File: src/rtl/mult_datapath.sv
// mult_datapath: X/A/B registers, add/sub adder and shift counter for a signed shift-add multiplier.
module mult_datapath #(
  parameter int WIDTH = 8
) (
  input  logic             Clk,
  input  logic             Reset_n,
  input  logic             Clr_Ld,
  input  logic             Load_B,
  input  logic             Shift,
  input  logic             Add,
  input  logic             Sub,
  input  logic [WIDTH-1:0] Sw,
  output logic             Xval,
  output logic [WIDTH-1:0] Aval,
  output logic [WIDTH-1:0] Bval,
  output logic             M,
  output logic [3:0]       Count,
  output logic             Done
);
  logic             x_q, x_d, done_q, done_d, xn;
  logic [WIDTH-1:0] a_q, a_d, b_q, b_d, an;
  logic [3:0]       cnt_q, cnt_d;
  logic [WIDTH:0]   a_ext, s_ext, sum;
  always_comb begin
    a_ext    = {a_q[WIDTH-1], a_q};
    s_ext    = {Sw[WIDTH-1], Sw};
    sum      = Sub ? a_ext - s_ext : a_ext + s_ext;
    {xn, an} = (Add || Sub) ? sum : {x_q, a_q};
    x_d      = Clr_Ld ? 1'b0 : Load_B ? x_q : xn;
    a_d      = Clr_Ld ? '0 : Load_B ? a_q : Shift ? {xn, an[WIDTH-1:1]} : an;
    b_d      = (Clr_Ld || Load_B) ? (Load_B ? Sw : b_q) : Shift ? {an[0], b_q[WIDTH-1:1]} : b_q;
    cnt_d    = Clr_Ld ? 4'd0 : (Load_B || !Shift) ? cnt_q : (cnt_q < 4'd8) ? cnt_q + 4'd1 : 4'd1;
    done_d   = (cnt_d == 4'd8);
  end
  always_ff @(posedge Clk or negedge Reset_n) begin
    if (!Reset_n) begin
      x_q    <= 1'b0;
      a_q    <= '0;
      b_q    <= '0;
      cnt_q  <= 4'd0;
      done_q <= 1'b0;
    end else begin
      x_q    <= x_d;
      a_q    <= a_d;
      b_q    <= b_d;
      cnt_q  <= cnt_d;
      done_q <= done_d;
    end
  end
  assign Xval  = x_q;
  assign Aval  = a_q;
  assign Bval  = b_q;
  assign M     = b_q[0];
  assign Count = cnt_q;
  assign Done  = done_q;
endmodule

File: config.mk
export PLATFORM = asap7
export DESIGN_NAME = mult_datapath
export DESIGN_NICKNAME = d
export VERILOG_FILES = /design/src/rtl/mult_datapath.sv
export SDC_FILE = /design/constraint.sdc
export NUM_CORES = 1
export LEC_CHECK = 0
export BUFFER_PORTS_ARGS = -buffer_cell BUFx2_ASAP7_75t_R
export CAP_MARGIN = 0
export CORE_MARGIN = 1.5
export CORE_UTILIZATION = 25
export CORNER = WC
export CTS_BUF_LIST = BUFx8_ASAP7_75t_R
export CTS_CLUSTER_SIZE = 14
export DETAILED_ROUTE_END_ITERATION = 8
export HOLD_SLACK_MARGIN = 3.0
export PLACE_DENSITY = 0.42
export RECOVER_POWER = 50
export SYNTH_ARGS = -nofsm -noshare
export SYNTH_HDL_FRONTEND = slang
export SYNTH_SLANG_ARGS = --single-unit
File: constraint.sdc
# times in ps, capacitances in fF
create_clock -name Clk -period 835 [get_ports Clk]
set_clock_uncertainty 15 [all_clocks]
set_input_delay 167 -clock Clk [delete_from_list [all_inputs] [get_ports Clk]]
set_output_delay 167 -clock Clk [all_outputs]
set_load 1 [all_outputs]
Yosys cells after proc, flatten, opt, wreduce, memory -nomap -nowiden
Cells that the tools add are included.
W data, S select, Z words.

word-level totals
  logic and storage cells = 31
  flip-flop bits (word level) = 22
  input port bits = 15

cells by class
  equality and inequality tests = 3
  mux-type cells = 13
  $lt $le $gt $ge = 1
  $add $sub $neg = 3
  reduce and logical (&&, ||, !) cells = 6

operators with widths
  kind                   count
  $mux W8                6
  $mux W9                2
  $mux W4                3
  $add A8 B8 Y9          1
  $sub A8 B8 Y9          1
  $add A4 B1 Y4 const B  1
  $eq A4 B4 Y1 const B   1
  $lt A4 B4 Y1 const B   1
  $ne A2 B2 Y1 const B   2
  $logic_or A1 B1 Y1     3
  $mux W1                2
  $reduce_and A2 Y1      1
  $reduce_bool A2 Y1     1
  $logic_not A1 Y1       1

Logic depth before layout (Yosys ltp)
Gate-level depths: netlist of run 1.

  depth after elaboration = 6
  mapped depth = 15

Worst setup path after synthesis of run 1
No wires, ideal clock.

  path type = in2reg
  start point = in Sub
  end point = reg a_q[7], in the netlist Aval[7]
  slack = 37.5 ps
  arrival = 742.9 ps
  stages on the path = 14
  cells stage by stage = BUFx3 INVx4 AND2x2 XNOR2x2 FAx1 INVx1 FAx1 INVx1 MAJx2 AOI211x1 NOR3x1 OR5x1 OA211x2 AOI221x1

between the ends
  longest elaborated chain between the ends = 5
  elaborated cells on any way between the ends = 6
  classes of those cells = mux: 5; reduce/logical: 1

RTL lines
  item                                                  line    source
  start: declaration                                    11      input logic Sub,
  $mux W9 / $logic_or A1 B1 Y1 (equally long branches)  27, 28
  $mux W9 (*)                                           28      {xn, an} = (Add || Sub) ? sum : {x_q, a_q};
  $mux W8 (*) (3 in a row)                              30      a_d = Clr_Ld ? '0 : Load_B ? a_q : Shift ? {xn, an[WIDTH-1:1]} : an;
  end signal: assignment                                38      a_q <= '0;
  end signal: assignment                                44      a_q <= a_d;
  end: declaration                                      21      logic [WIDTH-1:0] a_q, a_d, b_q, b_d, an;

Mark *: on every way between the ends. The rest lies on a longest branch, timed or not. The select of a mux whose other input is x is not followed.
A chain may end at the register's enable or synchronous reset.

Final worst setup path of run 1
Ends and elaborated chain as after synthesis.

==> results.cfg, run 1 <==
[status]
status = completed

[die]
die-area_sq_um = 200
initial_core_util = 0.258
rows = 40
die_h_um = 14.1
fp.dieW_um = 14.1
io_pins = 38
design.core.area_sq_um = 120

[clock_network]
clk_pin_slew_ps = 27
cts_hold_buf = 0
clockBufferDepth = 2
cts_setup_buffers = 0
insertion_delay_ps = 67
cts_root_buffer = BUFx8
cts_sinks = 22
ctsResizeCount = 0
htreeDepth = 1
cts_inserted_buffers = 3
cts_tree = done

[logic_synthesis]
yosys.area.top_type = DFFASRHQNx1
syn_inst = 245
ys_seq_elements = 22
synth-main-ff-cell = DFFASRHQNx1
ys_types = 42
netlist_area_sq_um = 31.1
syn_avg_cell_area_sq_um = 0.127
synth_area_leaders = DFFASRHQNx1 27%, AO21x1 6.8%, OA211x2 5.6%, NAND2x1 5.1%, INVx1 4.5%
synth_top_area_share = 0.269
ys_seq_area_frac = 0.269
async_reset_ff_frac = 1.00
yosysWarnings = 1

[cells_and_area]
drive_gt1_frac = 0.391
syn_to_final_growth_pct = 16.6
insertedDiodeCount = 0
final_cell_mix = 41 x BUFx2, 32 x INVx1, 24 x AO21x1
fin_util = 0.301
finalNetCount = 312
finalInstanceArea_sq_um = 36.2
n_fill_cell = 621
layout_commonest_cell = BUFx2
final_cells = 374

[route]
drc_errors = 0
via_count = 2387
drt-total-wl_um = 747
routedWlPerCell_um = 2.00
vias_per_cell = 6.38
dr.first_iter.drc_count = 32
first_pass_iters = 2
antenna_left = 0

[critical_path]
path_buf_inv = 4
r2r_cells = 11
critical_path.cell_chain = BUFx2, INVx4, AND2x2, XNOR2x2, FAx1, INVx1, FAx1, INVx1, MAJx2, AOI211x1, NOR3x1, OR5x1, OA211x2, AOI221x1
r2r_end = Aval[7]
worstSetupPathType = input port to register
path_depth = 14
crit_family = adder cells
crit_path_start = Sub
cpMaxStageDelayCell = OR5x1
max_stage_delay_ps = 71
crit_fanout = 4
rrSetupSlack_ps = 182
endpoint_kind = register
worstPathArrival_ps = 753
start_kind = input port
crit_path_end = Aval[7]
rr_startpoint = Aval[1]
cp.required_ps = 853

[global_routing]
grt_max_degree = 25
grt_use_m4 = 0.0144
grt_use_m2 = 0.114
m3_usage = 0.0885
grt.total_usage = 0.0464
grt_pass1_vias = 2250
top_usage_layer = M2
grt_pass1_wl_mm = 1.17
overflow = 0

[pwr]
power_leakage_nw = 332
power.total_mw = 0.0811
cellPowerDensity_nw_per_um2 = 2240
ir_drop_mv = 1.13

[place]
place_congestion = 0.517
place_area_sq_um = 35.6
dp_hpwl_um = 564
dp_slack_ps = 24.0
io_buffer_count = 37
placed_cells = 370

[sta]
clock.fmax_mhz = 1360
period_needed_ps = 735
finalMaxSlewViolations = 0
relSlewSlack = 0.409
rsz0062_at_grt = no
setup_viol = 0
whs_ps = 84.2
finalWorstSetupSlack_ps = 100
timing.final.crit_share = 0.880
hold_violations = 0
tightest_slew_ps = 189
setup_tns_ps = 0

[min_path]
hold_start = Aval[3]
holdCritPathClass = register to register

[job]
cap_viol_max_count = 0
## layout make-up
type                    count  area [sq um]  share of cell area
well taps                  80          2.33              0.0644
clock inverters             1        0.0729             0.00201
inverters                  35          1.63              0.0451
tie cells                  22         0.962              0.0266
multi-input cells         170          19.4               0.535
clock buffers               3         0.525              0.0145
flip-flops and latches     22          8.34               0.230
repair buffers             41          2.99              0.0825
## flip-flops by register name, indices dropped and copies added (netlist names)
| name | cells |
|---|---|
| Bval | 8 |
| Xval | 1 |
| Count | 4 |
| Aval | 8 |
| Done | 1 |
## routing by layer
metal / share of wire / routed length, um
M3: 0.46 / 342
M6: 0 / 0
M7: 0 / 0
M2: 0.46 / 344
M4: 0.056 / 42
M5: 0.021 / 16
## synthesized netlist by cell type, types with 3 or more instances
master	count
AOI21x1	6
BUFx3	3
OR5x1	5
XNOR2x2	8
AO21x2	3
NOR3x1	6
DFFASRHQNx1	22
AO31x2	3
AND3x1	8
INVx1	32
OA21x2	10
BUFx6f	5
OA211x2	15
AO21x1	24
AOI211x1	4
BUFx2	8
OAI21x1	5
AND5x1	3
NOR2x1	7
OR4x1	3
NAND2x1	18
AND2x2	11
OR3x1	6
OR2x2	6
## where the power goes
part / internal (mW) / switching (mW)
logic: 0.0197 / 0.0199
registers: 0.0200 / 0.00202
clock network: 0.0100 / 0.00908
total: 0.0497 / 0.0310
## how the worst min path moves through the flow
stage,cells after the start,endpoint,slack (ps)
2_1_floorplan,1,Aval[2],78
3_3_place_gp,1,Aval[3],83
3_5_place_dp,1,Aval[3],82
4_1_cts,1,Aval[3],84
5_1_grt,1,Aval[3],89
6_report,1,Aval[3],84
## worst register-to-register path, stage delays in order (launching register included)
cell and delay, ps:
DFFASRHQNx1 102, INVx1 46, FAx1 36, INVx1 41, FAx1 48, INVx1 26
MAJx2 46, AOI211x1 54, OA21x2 58, OR5x1 70, OA211x2 57, AOI221x1 24
## cells by family (layout without fill, tap and decap cells)
kind of cell,Yosys count,in the layout,share of synthesized area
buf+inv,52,80,0.107
other cells,1,22,0.00141
fa+ha+maj,3,3,0.0174
compound gates,77,77,0.291
flops,22,22,0.269
xor+xnor,11,11,0.0573
simple gates,79,79,0.258
Power figures use the tool's default switching activity.
==> run 2, diff against run 1 <==
CORE_ASPECT_RATIO = 0.9   (was default)
==> results.cfg, run 2 (synthesis results as in run 1) <==
[status]
status = completed

[job]
cap_viol_max_count = 0

[global_routing]
grt_pass1_wl_mm = 1.15
grt_pass1_vias = 2121
grt_max_degree = 25
overflow = 0
grt.total_usage = 0.0457

[pwr]
cellPowerDensity_nw_per_um2 = 2210
power_leakage_nw = 330
power.total_mw = 0.0796
p_sw_frac = 0.377
power.internal_mw = 0.0492
switching_power_mw = 0.0300
ir_drop_mv = 0.646
pwr-share-clk = 0.222
p_seq_frac = 0.279
p_comb_frac = 0.500

[cells_and_area]
finalNetCount = 311
final_cells = 368
layout_commonest_cell = BUFx2
drive_gt1_frac = 0.387
syn_to_final_growth_pct = 15.8
fin_util = 0.299
insertedDiodeCount = 0
final_cell_mix = 40 x BUFx2, 32 x INVx1, 24 x AO21x1

[critical_path]
max_stage_delay_ps = 71
cp.required_ps = 852
endpoint_kind = register
worstSetupPathType = input port to register
start_kind = input port
rrSetupSlack_ps = 187
rr_startpoint = Aval[0]
cpMaxStageDelayCell = OR5x1
critical_path.cell_chain = BUFx2, INVx4, AND2x2, XNOR2x2, FAx1, INVx1, FAx1, INVx1, MAJx2, AOI211x1, NOR3x1, OR5x1, OA211x2, AOI221x1
crit_path_end = Aval[7]
crit_fanout = 4
r2r_end = Aval[7]
worstPathArrival_ps = 751
r2r_cells = 11
crit_path_start = Sub

[sta]
rsz0062_at_grt = no
clock.fmax_mhz = 1360
setup_viol = 0
hold_violations = 0
tightest_slew_ps = 196
relSlewSlack = 0.386
setup_tns_ps = 0
period_needed_ps = 734
finalMaxSlewViolations = 0
whs_ps = 85.1
timing.final.crit_share = 0.879

[clock_network]
cts_sinks = 22
cts_root_buffer = BUFx8
cts_setup_buffers = 0
cts_inserted_buffers = 3
clockBufferDepth = 2
ctsResizeCount = 0
insertion_delay_ps = 65
cts_hold_buf = 0
htreeDepth = 1
clk_pin_slew_ps = 23
cts_tree = done

[route]
dr.first_iter.drc_count = 37
via_count = 2376
wl_m2_um = 343
wl_m4_um = 55
wl_m3_um = 333
highest_layer = M5
drt-total-wl_um = 746
drc_errors = 0
first_pass_iters = 3
antenna_left = 0
routedWlPerCell_um = 2.03
vias_per_cell = 6.46

[place]
placed_cells = 365
dp_hpwl_um = 567
io_buffer_count = 37
place_congestion = 0.514

[die]
io_pins = 38
die-area_sq_um = 200
die_h_um = 13.6
rows = 38
fp.dieW_um = 14.7
initial_core_util = 0.258
design.core.area_sq_um = 120

[min_path]
holdCritPathClass = register to register
hold_start = Aval[3]
whs_path_depth = 1
run 2: final cells by class:
cell class                      count  area, sq um
Clock buffer                        3        0.525
Fill cell                         602         84.3
Inverter                           35         1.63
Multi-Input combinational cell    170         19.4
Sequential cell                    22         8.34
Tap cell                           76         2.22
Tie cell                           22        0.962
Timing Repair Buffer               40         2.92
run 2: worst min-delay path by stage:
| stage | end |
|---|---|
| 4_1_cts | Aval[3] |
| 5_1_grt | Aval[3] |
| 2_1_floorplan | Aval[2] |
| 6_report | Aval[3] |
| 3_3_place_gp | Aval[3] |
| 3_5_place_dp | Aval[3] |
run 2: metal layers:
metal | vias up | GRT usage
M7 | - | 0
M6 | 0 | 0
M5 | 0 | 0.00688
M4 | 17 | 0.0164
M3 | 110 | 0.0829
M2 | 1332 | 0.117
M1 | 917 | -
run 2: critical path: cells and delay by family:
kind | cells | cell delay [ps]
compound gates | 3 | 131
xor+xnor | 1 | 56
fa+ha+maj | 3 | 143
buf+inv | 4 | 111
simple gates | 3 | 141
run 2: power groups by stage:
stage	Sequential [mW]	Combinational (mW)	Clock (mW)
after floorplan	0.0216	0.0348	0
after global placement	0.0225	0.0401	0
after detailed placement	0.0225	0.0400	0
after CTS	0.0221	0.0401	0.0182
after global routing	0.0223	0.0423	0.0190
final	0.0222	0.0398	0.0176
run 2: through the flow:
stage	area (sq um)	worst slack, ps
finish	36.0	101
floorplan	32.0	37.5
CTS	36.0	100
detailed placement	35.4	26.5
global route	36.0	82.8
global placement	35.4	29.0
==> run 3, diff against run 2 <==
ABC_AREA = 1   (was default)
GPL_ROUTABILITY_DRIVEN = 0   (was default)
PLACE_DENSITY = 0.41   (was 0.42)
==> results.cfg, run 3 <==
[logic_synthesis]
synth-main-ff-cell = DFFASRHQNx1
synth_most_common_cell = INVx1
ys_seq_elements = 22
synth_area_leaders = DFFASRHQNx1 26%, AOI21x1 8.7%, OAI21x1 8.3%, AO21x1 7.9%, INVx1 6.9%
ys_types = 35
yosysWarnings = 1
syn_inst = 277
async_reset_ff_frac = 1.00
yosys.area.top_type = DFFASRHQNx1
synth_top_area_share = 0.259
ys_seq_area_frac = 0.259
netlist_area_sq_um = 32.2
synthTopCellsByCount = 51 x INVx1, 29 x AO21x1, 24 x AOI21x1
syn_avg_cell_area_sq_um = 0.116

[clock_network]
cts_sinks = 22
cts_setup_buffers = 0
insertion_delay_ps = 65
cts_root_buffer = BUFx8
ctsResizeCount = 0
cts_hold_buf = 0
cts_inserted_buffers = 3
clockBufferDepth = 2
cts_tree = done
clk_pin_slew_ps = 26
htreeDepth = 1

[status]
status = completed

[cells_and_area]
final_cell_mix = 51 x INVx1, 39 x BUFx2, 29 x AO21x1
layout_commonest_cell = INVx1
drive_gt1_frac = 0.237
insertedDiodeCount = 0
finalNetCount = 339
fin_util = 0.292
multi_input_area_sq_um = 18.9
ff_latch_area_sq_um = 8.34
syn_to_final_growth_pct = 13.8
n_fill_cell = 622

[route]
routedWlPerCell_um = 1.84
antenna_left = 0
first_pass_iters = 2
dr.first_iter.drc_count = 14
vias_per_cell = 6.05
drt-total-wl_um = 735
wl_m2_um = 340
wl_m4_um = 39
wl_m3_um = 330
via_count = 2415
drc_errors = 0

[global_routing]
grt_pass1_vias = 2201
grt.total_usage = 0.0434
grt_pass1_wl_mm = 1.17
grt_max_degree = 23
overflow = 0

[critical_path]
cpMaxStageDelayCell = FAx1
endpoint_kind = register
path_buf_inv = 4
worstSetupPathType = input port to register
max_stage_delay_ps = 58
crit_fanout = 8
critical_path.cell_chain = BUFx2, INVx11, OAI21x1, AO21x1, OA21x2, FAx1, INVx1, FAx1, INVx1, NAND3x1, AOI21x1, AO21x1, OAI22x1, AOI21x1, AOI22x1
crit_family = compound AO/OA/AOI/OAI gates
start_kind = input port
worstPathArrival_ps = 690
cp.required_ps = 849

[die]
io_pins = 38
design.core.area_sq_um = 126
die-area_sq_um = 206
rows = 39
fp.dieW_um = 15.0
initial_core_util = 0.256
die_h_um = 13.8

[sta]
clock.fmax_mhz = 1480
hold_violations = 0
relSlewSlack = 0.296
setup_tns_ps = 0
timing.final.crit_share = 0.809
tightest_slew_ps = 225
period_needed_ps = 676
setup_viol = 0
rsz0062_at_grt = no
finalMaxSlewViolations = 0

[job]
cap_viol_max_count = 0

[pwr]
cellPowerDensity_nw_per_um2 = 2630
ir_drop_mv = 0.800
power_leakage_nw = 323

[place]
dp_hpwl_um = 603
io_buffer_count = 37

[min_path]
holdCritPathClass = register to register
[run 3: layout make-up]
type,count,area share
clock buffers,3,0.0143
clock inverters,1,0.00199
inverters,57,0.0740
multi-input cells,177,0.517
flip-flops and latches,22,0.227
well taps,78,0.0620
tie cells,22,0.0262
repair buffers,39,0.0775
[run 3: path summary, 6_finish.rpt]
path | to | slack (ps) | cells past startpoint | start
worst max-delay path | Aval[5] | 159 | 15 | Sub
min in group asynchronous | Count[1] | 110 | 1 | Reset_n
worst min register to register | Aval[4] | 84 | 1 | Aval[4]
worst min-delay path | Aval[4] | 84 | 1 | Aval[4]
worst max register to register | Aval[5] | 263 | 11 | Aval[0]
max in group asynchronous | Aval[0] | 659 | 1 | Reset_n
[run 3: kinds of logic after synthesis]
logic type / after synthesis / share of synthesized area
xor+xnor: 7 / 0.0353
compound gates: 96 / 0.325
simple gates: 72 / 0.214
fa+ha+maj: 2 / 0.0127
other cells: 1 / 0.00136
buf+inv: 77 / 0.152
flops: 22 / 0.259
[run 3: metal layers]
metal | vias to the layer above | share of wire | track usage
M2 | 1350 | 0.46 | 0.108
M5 | 0 | 0.033 | 0.0108
M4 | 22 | 0.053 | 0.0123
M3 | 91 | 0.45 | 0.0806
M6 | 0 | 0 | 0
M1 | 952 | - | -
M7 | - | 0 | 0
[run 3: power breakdown]
| part | internal [mW] | total [mW] | switching, mW |
|---|---|---|---|
| Clock | 0.00998 | 0.0183 | 0.00833 |
| Combinational | 0.0225 | 0.0527 | 0.0299 |
| Sequential | 0.0227 | 0.0256 | 0.00282 |
| Total | 0.0552 | 0.0966 | 0.0410 |
[run 3: per-stage QoR]
| step | hold WS, ps | worst slack (ps) | instance area [sq um] | std cells | total power [mW] |
|---|---|---|---|---|---|
| floorplan | 74.2 | 112 | 33.1 | 298 | 0.0711 |
| global route | 89.5 | 129 | 36.7 | 399 | 0.102 |
| detailed placement | 83.7 | 83.1 | 36.1 | 395 | 0.0794 |
| finish | 84.4 | 159 | 36.7 | 399 | 0.0966 |
| CTS | 85.1 | 156 | 36.7 | 399 | 0.0979 |
| global placement | 85.9 | 89.9 | 36.1 | 395 | 0.0795 |
